File: src/rtl/uart_pkg.sv
// Shared UART constants: FIFO defaults and serial frame layout.
package uart_pkg;

  localparam int unsigned FIFO_DATA_W     = 8;
  localparam int unsigned FIFO_DEPTH      = 8;

  localparam int unsigned UART_DATA_BITS  = 8;
  localparam int unsigned UART_STOP_BITS  = 1;
  localparam int unsigned UART_FRAME_BITS = 1 + UART_DATA_BITS + UART_STOP_BITS;

  localparam logic UART_START_BIT = 1'b0;
  localparam logic UART_STOP_BIT  = 1'b1;

  // Serial frame, LSB shifted out first (start bit).
  typedef struct packed {
    logic                      stop;
    logic [UART_DATA_BITS-1:0] data;
    logic                      start;
  } uart_frame_t;

  function automatic uart_frame_t uart_make_frame(input logic [UART_DATA_BITS-1:0] data);
    uart_frame_t f;
    f.stop  = UART_STOP_BIT;
    f.data  = data;
    f.start = UART_START_BIT;
    return f;
  endfunction

endpackage

File: src/rtl/pulse_gen.sv
// Rising-edge detector: one-cycle pulse when LVL_SIG goes from low to high.
module pulse_gen (
  input  logic CLK,
  input  logic RST,
  input  logic LVL_SIG,
  output logic PULSE_SIG
);

  logic r_lvl_q;

  always_ff @(posedge CLK) begin
    if (RST) begin
      r_lvl_q <= 1'b0;
    end else begin
      r_lvl_q <= LVL_SIG;
    end
  end

  assign PULSE_SIG = LVL_SIG & ~r_lvl_q;

endmodule

File: src/rtl/uart_tx_fifo.sv
// Show-ahead transmit FIFO feeding a UART transmitter; the transmitter's BUSY
// rising edge consumes the head entry. DEPTH must be a power of two, >= 2.
module uart_tx_fifo
  import uart_pkg::*;
#(
  parameter int unsigned DATA_W = FIFO_DATA_W,
  parameter int unsigned DEPTH  = FIFO_DEPTH
) (
  input  logic                     CLK,
  input  logic                     RST,
  input  logic                     WR_EN,
  input  logic [DATA_W-1:0]        WR_DATA,
  input  logic                     BUSY,
  output logic [DATA_W-1:0]        RD_DATA,
  output logic                     F_EMPTY,
  output logic                     F_FULL,
  output logic [$clog2(DEPTH):0]   COUNT,
  output logic                     OVERFLOW
);

  localparam int unsigned AW = $clog2(DEPTH);
  localparam int unsigned PW = AW + 1;

  logic [DATA_W-1:0] r_mem [DEPTH];
  logic [PW-1:0]     r_wr_ptr;
  logic [PW-1:0]     r_rd_ptr;
  logic              r_overflow;

  logic              w_busy_rise;
  logic              w_empty;
  logic              w_full;
  logic              w_wr_accept;
  logic              w_pop;

  pulse_gen u_busy_edge (
    .CLK       (CLK),
    .RST       (RST),
    .LVL_SIG   (BUSY),
    .PULSE_SIG (w_busy_rise)
  );

  // Extra wrap bit distinguishes full from empty when indices match.
  assign w_empty     = (r_wr_ptr == r_rd_ptr);
  assign w_full      = (r_wr_ptr[AW-1:0] == r_rd_ptr[AW-1:0]) &&
                       (r_wr_ptr[AW] != r_rd_ptr[AW]);
  assign w_wr_accept = WR_EN & ~w_full;
  assign w_pop       = w_busy_rise & ~w_empty;

  always_ff @(posedge CLK) begin
    if (RST) begin
      r_wr_ptr   <= '0;
      r_rd_ptr   <= '0;
      r_overflow <= 1'b0;
    end else begin
      if (w_wr_accept) begin
        r_wr_ptr <= r_wr_ptr + PW'(1);
      end
      if (w_pop) begin
        r_rd_ptr <= r_rd_ptr + PW'(1);
      end
      if (WR_EN && w_full) begin
        r_overflow <= 1'b1;
      end
    end
  end

  // Unreset storage so it maps onto distributed RAM.
  always_ff @(posedge CLK) begin
    if (w_wr_accept && !RST) begin
      r_mem[r_wr_ptr[AW-1:0]] <= WR_DATA;
    end
  end

  assign RD_DATA  = r_mem[r_rd_ptr[AW-1:0]];
  assign F_EMPTY  = w_empty;
  assign F_FULL   = w_full;
  assign COUNT    = r_wr_ptr - r_rd_ptr;
  assign OVERFLOW = r_overflow;

endmodule
File: config.mk
export PLATFORM = asap7
export DESIGN_NAME = uart_tx_fifo
export DESIGN_NICKNAME = d
export VERILOG_FILES = /design/src/rtl/uart_pkg.sv /design/src/rtl/pulse_gen.sv /design/src/rtl/uart_tx_fifo.sv
export SDC_FILE = /design/constraint.sdc
export NUM_CORES = 1
export LEC_CHECK = 0
export BUFFER_PORTS_ARGS = -buffer_cell BUFx4_ASAP7_75t_R
export CORE_ASPECT_RATIO = 0.5
export CORE_MARGIN = 1.2
export CORE_UTILIZATION = 55
export CORNER = BC
export CTS_CLUSTER_DIAMETER = 8
export DETAILED_ROUTE_END_ITERATION = 12
export GPL_TIMING_DRIVEN = 0
export PLACE_DENSITY_LB_ADDON = 0.1
export SLEW_MARGIN = 20
export SYNTH_ARGS = -nofsm -noshare
export SYNTH_HDL_FRONTEND = slang
export SYNTH_SLANG_ARGS = --single-unit
File: constraint.sdc
# times in ps, capacitances in fF
create_clock -name CLK -period 190 [get_ports CLK]
set_input_delay 47.5 -clock CLK [delete_from_list [all_inputs] [get_ports CLK]]
set_output_delay 47.5 -clock CLK [all_outputs]
set_load 5 [all_outputs]
; ---- Yosys cells after proc, flatten, opt, wreduce, memory -nomap -nowiden
; Memories as Yosys holds them, arrays and structs flattened. A register that Yosys moved wholly into a read port is not among the register bits.
; Cells that the tools add are included.
[word_totals]
regBits = 10
mem_bits_rw = 64
input_bits = 12
output_inout_bits = 15
word_cells = 25
memories = 1
[op_classes]
addsub = 3
n_eq_ne = 3
muxes = 4
bitwise = 6
n_reduce_logical = 4
[mem_list]
columns = name, depth, word_bits, rd, rd_ports_with_merged_regs, write_ports, line_no
row1 = r_mem, 8, 8, 1, 1, 1, uart_tx_fifo.sv:24  ; logic [DATA_W-1:0] r_mem [DEPTH];
[ops]
columns = op, n
row1 = "adder 4 x 1 -> 4 bit, second input constant", 2
row2 = 2-to-1 mux 3 bit, 2
row3 = == test 4 bit, 1
row4 = subtractor 4 bit, 1
row5 = AND 1 bit, 3
row6 = == test 3 bit, 1
row7 = logical AND 1 bit, 3
row8 = inverter 1 bit, 3
row9 = 2-to-1 mux 1 bit, 2
row10 = zero test 1 bit, 1
row11 = != test 1 bit, 1

; ---- Logic depth before layout (Yosys ltp)
; Gate-level depths: netlist of the first run.
[logic_depth]
word_depth = 7
ltp_mapped = 8
ltp_nobuf = 6

; ---- By module
; A second synthesis of the first run with hierarchy kept.
[unflattened]
cells_unflattened = 467
hier_area_um2 = 55.725
[modules_own_cells]
columns = mod, instances, cells_per_inst, area_per_inst_um2, seq_area_each_um2
row1 = uart_tx_fifo, 1, 463, 55.083, 22.162
row2 = pulse_gen, 1, 4, 0.642, 0.292

; ---- Worst setup path before layout of the first run
; OpenSTA, ideal clock, no wires.
[synth_timing]
path_type = reg-to-output
startpoint = register r_rd_ptr[0]
endpoint = output port COUNT[1]
arrival_time_ps = 156.6
required_ps = 142.5
path_slack_ps = -14.1
stages_incl_launch_ff = 5
n_path_buf = 1
cell_sequence = DFFHQNx1 -> BUFx4f -> INVx1 -> AND2x2 -> FAx1
[synth_between]
elab_chain_cells = 1
[synth_lines]
columns = element, line_no
row1 = from (decl), uart_tx_fifo.sv:26  ; logic [PW-1:0] r_rd_ptr;
row2 = from (signal assigned), uart_tx_fifo.sv:59  ; r_rd_ptr <= r_rd_ptr + PW'(1);
row3 = subtractor 4 bit, uart_tx_fifo.sv:77  ; assign COUNT = r_wr_ptr - r_rd_ptr;
row4 = to (decl), uart_tx_fifo.sv:17  ; output logic [$clog2(DEPTH):0] COUNT,
; Every way passes these cells.

==> results.md, run 1 <==
* Post-synth top area cell: DFFHQNx1
* Gr usage total at 9.686%
* Die extent in x at 16.64 um
* Post-synthesis sequential area ratio at 40.25%
* Worst-Skew Late Latency at 48 ps
* Worst r2r path cells at 11
* Max rail drop VDD at 0.008541 V
* Cell area power density at between 20000 and 30000 nW/um^2
* Worst Setup Start Kind: register
* Final hold viol count at 0
* Slew Viols, Final at 0
* Worst-path maximum fanout at 7
* Worst Min Path Start: BUSY
* Largest net degree at the start of global routing at 13
* Register area at 22.51 sq um
* GRT overflow at 0
* Area fraction of the dominant cell type after synthesis at 40.25%
* Yosys reg bits at 77
* Period utilisation layout at 140.6%
* Worst hold path cell count at 2
* Leak Pwr at roughly 50 nW
* Port bufs at 17
* Avg Inst Size Synth at 0.1192 sq um
* Clock transition at path regs at roughly 19 ps
* Hold buffers post-CTS at 0
* Fillers at 527
* Final instance area at 66.24 sq um
* Final nets at roughly 530
* Wire length on M2 at 497 um
* Die Ht at 9.521 um
* DR DRC count at 0
* Dpl hpwl at roughly 830 um
* M3 WL post-DR at 582 um
* Clock Path Buffers at 2
* Post-synthesis net count at 482
* Post-synthesis cell area at 55.78 sq um
* Worst setup EP type: primary output
* Layout overhead on the synthesized area at 18.74%
* Max-slew headroom at 77.62%
* Total core area at 95.50 sq um
* Least-Margin Pin Slew at 71.62 ps
* DIE AREA at 158.4 sq um
* First-pass GRT wire length at 1888 um
* R2R setup slack at -33 ps
* # setup viols final at 90
* RSZ-0062 raised after global routing: true
* Routability cong. at 0.5673
* Hold Slack at between 15 and 20 ps
* Minimum clock period after layout at between 200 and 300 ps
* Area of the multi-input gates at roughly 27 sq um
* Max-Cap Viols at 0
* Via/cell ratio at 7.347
* Vias in the first global route at 3783
* IO Count at 27
* Synth area leaders: DFFHQNx1 (40%), AO21x1 (8.5%), OA21x2 (7.5%)
* Top FF cell, synth: DFFHQNx1
* Total power at ~0.0019 W
* Share of flip-flops with an asynchronous set or reset at 0%
* CTS tree: built
* Dpl ws at -34.57 ps
* YS warnings at 1
* Clock root cell: BUFx4
* Status: finished, violations left
* Synth unique cells at 27
* Antenna Nets Post-Route at 0
* WP data arrival at approximately 220 ps
* WL final at 1238 um
* CTS H-tree depth at 3
* Pre-Repair DR Iteration Count at 4
* Start of the worst register-to-register path: r_rd_ptr[0]
* Area post-placement at 59.63 sq um
* Final worst setup slack at -77.05 ps
* DRT iter0 DRCs at 75
* Layout cell share with drive strength beyond 1 at 35.37%
* Hold Path Class: input port to register
* Hold endpoint: u_busy_edge.r_lvl_q
* Maximum clock frequency at 3745 MHz
* R2r endpoint: r_wr_ptr[1]
* Violated checks: negative setup slack
* Crit Path Category: register to primary output
* Max Clock Skew at 3.723 ps
* Clock Sinks at 77
* Vias at 4210
* # rows at 25
* Post-Synthesis Cells at 468
* Num CTS Buffers at 9
* M4 wire length at 136 um
* Setup_tns at -2786 ps
* Starting Density at 58.41%
* DR WL/cell at roughly 2.2 um
* Critical Path RT at 143 ps
* ANT cells at 0
## through the flow
stage | utilization, % | cells
CTS | 67.54 | 560
finish | 69.36 | 573
global placement | 62.44 | 535
floorplan | - | 468
detailed placement | 62.44 | 535
global route | 69.36 | 573
## cells by family (layout without fill, tap and decap cells)
kind of cell | Yosys count | count (layout) | synth area share, %
flops | 77 | 77 | 40.25
simple gates | 140 | 141 | 22.90
compound gates | 126 | 126 | 22.45
buf+inv | 117 | 171 | 11.92
fa+ha+maj | 2 | 2 | 0.7318
xor+xnor | 6 | 6 | 1.751
## registers in the layout, summed over array words and instances, names as in the netlist, named ones only
signal and cells:
r_mem 64, OVERFLOW 1, r_rd_ptr 4, r_wr_ptr 4, u_busy_edge.r_lvl_q 1
## where the power goes
part,internal [W],leakage [nW],total (W),switching [W]
combinational,0.000286,35.3,0.000528,0.000242
sequential,0.000779,12.5,0.000828,0.0000492
clock,0.000281,1.82,0.000500,0.000219
total,0.00135,49.6,0.00186,0.000511
## cell usage in the layout (no fill, tap or decap)
cell,netlist,final
OR4x1,6,6
INVx4,0,1
XOR2x2,3,3
OR4x2,1,1
DFFHQNx1,77,73
FAx1,2,2
AOI21x1,2,2
BUFx12,0,2
AND2x4,0,1
NAND2x2,0,4
DFFHQNx2,0,4
XNOR2x2,2,2
OAI21x1,3,3
OA211x2,26,26
NOR2x1,9,9
BUFx2,30,20
BUFx6f,5,26
AND5x1,2,2
AND3x1,36,36
OR3x1,43,43
NAND2x1,30,26
OR5x1,3,3
NOR2x2,4,5
AO21x1,54,54
XNOR2x1,1,1
BUFx24,0,1
BUFx5,0,1
INVx2,1,2
BUFx3,0,14
AND2x2,4,3
BUFx4f,1,5
INVx1,78,76
BUFx12f,0,8
INVx3,2,3
BUFx4,0,12
OA21x2,41,41
AND4x1,2,2
## worst max-delay path by stage
stage                            from    endpoint  slack, ps  cells past startpoint
after global routing      r_rd_ptr[0]    COUNT[2]        -82                      7
after global placement    r_rd_ptr[2]      F_FULL        -35                      5
after detailed placement  r_rd_ptr[2]      F_FULL        -35                      5
after floorplan           r_rd_ptr[0]    COUNT[1]         -9                      4
final                        register  RD_DATA[1]        -77                      6
after CTS                    register  RD_DATA[0]        -73                      6
## synth_stat cells, types with 3 or more instances
library cell  count
BUFx2            30
AO21x1           54
OR3x1            43
BUFx6f            5
NAND2x1          30
OA21x2           41
OA211x2          26
OR4x1             6
NOR2x2            4
AND3x1           36
INVx1            78
DFFHQNx1         77
NOR2x1            9
OR5x1             3
OAI21x1           3
AND2x2            4
XOR2x2            3
## area by class of cell
cell class                      instances  share of cell area, %
Inverter                               81                  5.547
Clock inverter                          1                 0.1101
Timing Repair Buffer                   39                  7.638
Multi-Input combinational cell        275                  40.94
Buffer                                 36                  6.471
Sequential cell                        77                  33.99
Tap cell                               50                  2.201
Clock buffer                           14                  3.104
## timing repair
item,in CTS,in global routing
setup buffers,6,12
pin swaps,22,56
setup endpoints to repair,81,82
gates resized for setup,59,21
gates cloned,4,2
## critical path: stages (launching register included)
cell and delay [ps]:
DFFHQNx2 61, BUFx6f 21, NAND2x1 7, OA211x2 26, OR3x1 23, OA21x2 15
BUFx6f 14
## metal layers
layer	global-route usage (%)	up-vias	part of all wire, %
M6	0	0	0
M1	-	1650	-
M5	1.780	0	1.8
M3	19.03	265	47
M4	2.854	26	11
M7	0	-	0
M2	23.10	2269	40
Power figures use the tool's default switching activity.
==> run 2: changes to the inputs <==
--- a/config.mk
+++ b/config.mk
@@ -17,4 +17,6 @@
 export SLEW_MARGIN = 20
 export SYNTH_ARGS = -nofsm -noshare
 export SYNTH_HDL_FRONTEND = slang
+export SYNTH_HIERARCHICAL = 1
+export SYNTH_MINIMUM_KEEP_SIZE = 0
 export SYNTH_SLANG_ARGS = --single-unit
==> run 2 against run 1 <==
Effect of this change: the run still ends with negative setup slack unresolved; synthesized cell count fell by 0.21%; routed wire length rose by 3.9%; via count rose by 2.7%; worst setup slack improved by 0.52 ps; worst hold slack got worse by 0.97 ps; clock skew fell by 1.0 ps; critical path depth did not move; power rose by 0.82%; first-iteration DRC count rose by 36%; cell count rose by 2.3%.
==> results.md, run 2 <==
* Critical Path RT at 143 ps
* WL final at 1286 um
* Area post-placement at 59.50 sq um
* Most used cell, CP: BUFx6f
* CTS H-tree depth at 3
* Top FF cell, synth: DFFHQNx1
* YS warnings at 33
* DR WL/cell at 2.195 um
* Final instance area at a little under 70 sq um
* Via/cell ratio at about 7.4
* Avg Inst Size Synth at 0.1193 sq um
* Clock transition at path regs at around 18 ps
* ANT cells at 0
* Antenna Nets Post-Route at 0
* WP data arrival at 219 ps
* Least-Margin Pin Slew at 77.46 ps
* Max reg flops at 64
* GRT overflow at 0
* DIE AREA at 158.3 sq um
* Worst Setup Start Kind: register
* Total core area at between 90 and 100 sq um
* Setup_tns at -1319 ps
* IO Count at 27
* Worst setup EP type: primary output
* M4 wire length at 152 um
* Leak Pwr at 52.79 nW
* Dpl hpwl at between 800 and 900 um
* Crit-path cells: BUFx6f, NAND2x1, OA211x2, OR3x1, OA21x2, BUFx6f
* DRT iter0 DRCs at 102
* CTS tree: built
* Slew Viols, Final at 0
* Gr usage total at 9.548%
* Layout overhead on the synthesized area at 22.27%
* Crit Path Category: register to primary output
* Vias at ~4.3k
* Post-synthesis net count at 481
* Worst-Skew Late Latency at between 40 and 50 ps
* Post-Synthesis Cells at roughly 470
* Commonest non-fill, non-tap cell in the layout: INVx1
* Share of flip-flops with an asynchronous set or reset at 0%
* Most frequent cells after synthesis: DFFHQNx1 (77), INVx1 (77), AO21x1 (53)
* Port bufs at 17
* Die Ht at about 9.5 um
* Area fraction of the dominant cell type after synthesis at 40.29%
* Routability cong. at around 0.56
* Synth unique cells at 27
* Post-Layout Cell Count at 586
* Cell area power density at 27470 nW/um^2
* First-pass GRT wire length at 1868 um
* Max-slew headroom at 75.79%
* Status: finished, violations left
* Final hold viol count at 0
* CP delay by family, top: flip-flops
* RSZ-0062 raised after global routing: true
* # rows at 25
* Hold buffers post-CTS at 0
* Clock root cell: BUFx4
* Fillers at 482
* Violated checks: negative setup slack
* Final nets at 545
* Final worst setup slack at -76.53 ps
* Critical Path Max Stage Delay at 60 ps
* Max rail drop VDD at about 0.0065 V
* Clock Path Buffers at 2
* Maximum clock frequency at around 3800 MHz
* Wire length on M2 at 520 um
* M3 WL post-DR at 589 um
* Pre-Repair DR Iteration Count at 4
* Max-Cap Viols at 0
* Synth area leaders: DFFHQNx1 (40%), AO21x1 (8.3%), OA21x2 (7.3%)
* Layout cell share with drive strength beyond 1 at 37.31%
* Post-synthesis sequential area ratio at 40.29%
* Hold Path Class: input port to register
* Starting Density at between 50% and 60%
* Largest net degree at the start of global routing at 13
* Max Clock Skew at about 2.7 ps
* Worst-path maximum fanout at 7
* Number of cells after detailed placement at around 530
* Commonest cells after routing, fill and taps aside: INVx1 (75), DFFHQNx1 (71), AO21x1 (53)
* Die extent in x at approximately 17 um
* Post-synthesis cell area at between 50 and 60 sq um
* Yosys reg bits at 77
* Period utilisation layout at 140.3%
* DR DRC count at 0
* Slowest cell on the critical path: DFFHQNx2
* Post-synth top area cell: DFFHQNx1
* Num CTS Buffers at 9
* # setup viols final at 83
* Buf+Inv Stages, Crit Path at 2
* Clock Sinks at 77
* Minimum clock period after layout at 266.5 ps
* Vias in the first global route at 3709
run 2: metal layers:
layer,vias to the layer above,global-route usage (%),share of wire (%)
M1,1673,-,-
M2,2324,23.10,40
M3,298,18.37,46
M4,28,2.757,12
M5,2,1.996,1.7
M6,0,0,0
M7,-,0,0
run 2: logic make-up (layout without fill, tap and decap cells):
group                    count (synthesis)  count (layout)  share of synthesized area, %
AO/OA/AOI/OAI                          123             123                         21.93
AND/OR/NAND/NOR                        143             144                         23.57
buffers and inverters                  116             184                         11.72
XOR/XNOR                                 6               6                         1.753
flip-flops                              77              77                         40.29
adder cells (fa/ha/maj)                  2               2                        0.7326
run 2: stage by stage:
stage / hold slack, ps / power [W] / util [%] / setup slack (ps)
2_1_floorplan: 43.65 / 0.001236 / - / -13.27
3_3_place_gp: 44.60 / 0.001327 / 62.31 / -39.12
3_5_place_dp: 44.76 / 0.001328 / 62.31 / -39.25
4_1_cts: 15.80 / 0.001851 / 67.42 / -74.51
5_1_grt: 14.21 / 0.001913 / 71.34 / -81.77
6_report: 16.20 / 0.001872 / 71.34 / -76.53
run 2: cell type report:
type,instances,area [sq um],share of cell area (%)
repair buffers,52,6.955,10.21
flip-flops and latches,77,22.54,33.08
plain buffers,35,4.184,6.142
clock inverters,1,0.07290,0.1070
multi-input cells,275,27.18,39.89
well taps,50,1.458,2.140
inverters,81,3.660,5.371
clock buffers,15,2.085,3.060
run 2: path summary, 6_finish.rpt:
kind / from / to / slack, ps / depth (start not counted)
min reg2reg: r_mem[2][0] / r_mem[2][0] / 44 / 2
max reg2reg: r_wr_ptr[2] / r_wr_ptr[1] / -13 / 8
min: BUSY / u_busy_edge/r_lvl_q / 16 / 2
max: register / RD_DATA[7] / -77 / 6
run 2: timing repair:
action / CTS / global route
endpoints found under the setup margin: 81 / 83
gates cloned: 4 / 4
gates resized for setup: 58 / 35
pin swaps: 23 / 60
setup buffers: 9 / 21
run 2: power breakdown:
| part | switching [W] | internal, W | total, W |
|---|---|---|---|
| registers | 0.0000498 | 0.000778 | 0.000827 |
| clock network | 0.000222 | 0.000282 | 0.000503 |
| logic | 0.000249 | 0.000292 | 0.000541 |
==> run 3: changes to the inputs <==
--- a/config.mk
+++ b/config.mk
@@ -6,7 +6,6 @@
 export NUM_CORES = 1
 export LEC_CHECK = 0
 export BUFFER_PORTS_ARGS = -buffer_cell BUFx4_ASAP7_75t_R
-export CORE_ASPECT_RATIO = 0.5
 export CORE_MARGIN = 1.2
 export CORE_UTILIZATION = 55
 export CORNER = BC
==> run 3 against run 2 <==
Effect of this change: the run still ends with negative setup slack unresolved; cell count up 2.7%; count of clock-buffer cells in the layout down 5; first-iteration DRC count down 13%; utilization down 1.5 points; critical path type unchanged; largest power group unchanged.
==> results.md, run 3 (synthesized netlist as in run 2, its figures left out) <==
* R2R setup slack at -29 ps
* Antenna Nets Post-Route at 0
* Area post-placement at 60.14 sq um
* Pre-Repair DR Iteration Count at 4
* GRT overflow at 0
* CTS H-tree depth at 3
* Worst-path maximum fanout at 7
* Total core area at between 90 and 100 sq um
* Start of the worst register-to-register path: r_rd_ptr[0]
* Hold endpoint: u_busy_edge/r_lvl_q
* Largest net degree at the start of global routing at 16
* Die Ht at about 12 um
* Vias at 4217
* Port bufs at 17
* Hold Slack at 12.28 ps
* Die extent in x at 12.47 um
* DR WL/cell at 2.063 um
* # rows at 36
* Fillers at 515
* Critical Path RT at ~140 ps
* Worst r2r path cells at 9
* WL final at ~1200 um
* Clock root cell: BUFx2
* Worst Min Path Start: BUSY
* Cell area power density at between 20000 and 30000 nW/um^2
* Final nets at 539
* Via/cell ratio at 7.005
* First-pass GRT wire length at 1861 um
* Crit-path cells: BUFx3, NAND2x1, OA211x2, OR3x1, OA21x2, BUFx6f
* Max rail drop VDD at 0.01202 V
* Clock Path Buffers at 2
* Post-Layout Cell Count at 602
* Max reg flops at 64
* Gr usage total at 9.794%
* Max-slew headroom at 79.97%
* Max-Cap Viols at 0
* CTS tree: built
* DRT iter0 DRCs at 89
* Hold Path Class: input port to register
* Status: finished, violations left
* Number of cells after detailed placement at between 500 and 600
* Maximum clock frequency at 3758 MHz
* Minimum clock period after layout at 266.1 ps
* Clock transition at path regs at 33 ps
* RSZ-0062 raised after global routing: true
* ANT cells at 0
* Violated checks: negative setup slack
* Dpl ws at -39.80 ps
* Final instance area at 67.83 sq um
* DIE AREA at 155.4 sq um
* Worst Setup Start Kind: register
* IO Count at 27
* Vias in the first global route at 3693
* Final Util at between 60% and 70%
* Least-Margin Pin Slew at 64.11 ps
* Leak Pwr at roughly 51 nW
* Slowest cell on the critical path: DFFHQNx2
* Layout cell share with drive strength beyond 1 at 36.79%
* Worst hold path cell count at 2
* Clock Sinks at 77
* Worst setup EP type: primary output
* Final worst setup slack at -76.09 ps
* R2r endpoint: r_mem[2][2]
* Critical Path Max Stage Delay at 60 ps
* Max Clock Skew at 5.041 ps
* Routability cong. at 0.5748
* Worst-Skew Late Latency at 51 ps
* Commonest non-fill, non-tap cell in the layout: INVx1
* DR DRC count at 0
* Num CTS Buffers at 9
* Starting Density at 57.39%
* Period utilisation layout at 140.0%
* Commonest cells after routing, fill and taps aside: INVx1 (75), DFFHQNx1 (71), AO21x1 (53)
* WP data arrival at approximately 220 ps
* # setup viols final at 89
* Final hold viol count at 0
* Layout overhead on the synthesized area at 21.72%
* Slew Viols, Final at 0
* Crit Path Category: register to primary output
* Dpl hpwl at approximately 840 um
-- run 3: timing repair --
item / CTS / global route
setup buffers: 12 / 11
setup endpoints to repair: 82 / 84
pin swaps: 14 / 37
hold buffers: 0 / 0
cloned: 5 / 4
gates resized for setup: 63 / 26
-- run 3: through the flow --
step / power [W] / setup TNS [ps]
2_1_floorplan: 0.001236 / -232.6
3_3_place_gp: 0.001326 / -1096
3_5_place_dp: 0.001331 / -1217
4_1_cts: 0.001772 / -1352
5_1_grt: 0.001835 / -2813
6_report: 0.001791 / -2327
-- run 3: metal layers --
layer	wire (um)	part of all wire, %	track usage (%)
M6	0	0	0
M4	146	12	3.806
M7	0	0	0
M5	17	1.4	1.747
M2	484	39	22.82
M3	594	48	19.34
-- run 3: worst max-delay path, delay by kind of cell, from the launching register on --
family / cells / cell delay [ps]
AND/OR/NAND/NOR: 2 / 28
AO/OA/AOI/OAI: 2 / 41
flip-flops: 1 / 60
buffers and inverters: 2 / 36
-- run 3: layout make-up --
| type | count | area (sq um) | area share [%] |
|---|---|---|---|
| Buffer | 35 | 4.257 | 6.277 |
| Timing Repair Buffer | 46 | 6.080 | 8.964 |
| Tap cell | 72 | 2.100 | 3.095 |
| Clock buffer | 10 | 1.094 | 1.612 |
| Multi-Input combinational cell | 275 | 27.24 | 40.15 |
| Clock inverter | 6 | 0.8311 | 1.225 |
| Inverter | 81 | 3.689 | 5.439 |
| Sequential cell | 77 | 22.54 | 33.23 |
-- run 3: worst max-delay path by stage --
stage | end | depth (start not counted) | from
2_1_floorplan | COUNT[1] | 3 | r_rd_ptr[0]
3_3_place_gp | F_FULL | 6 | r_wr_ptr[1]
3_5_place_dp | F_FULL | 6 | r_wr_ptr[1]
4_1_cts | RD_DATA[2] | 6 | register
5_1_grt | RD_DATA[7] | 6 | register
6_report | RD_DATA[2] | 6 | register
-- run 3: power by group --
part	internal, W	switching (W)	total [W]
Sequential	0.000777	0.0000499	0.000827
Combinational	0.000295	0.000250	0.000545
Clock	0.000163	0.000257	0.000420
Total	0.00123	0.000557	0.00179
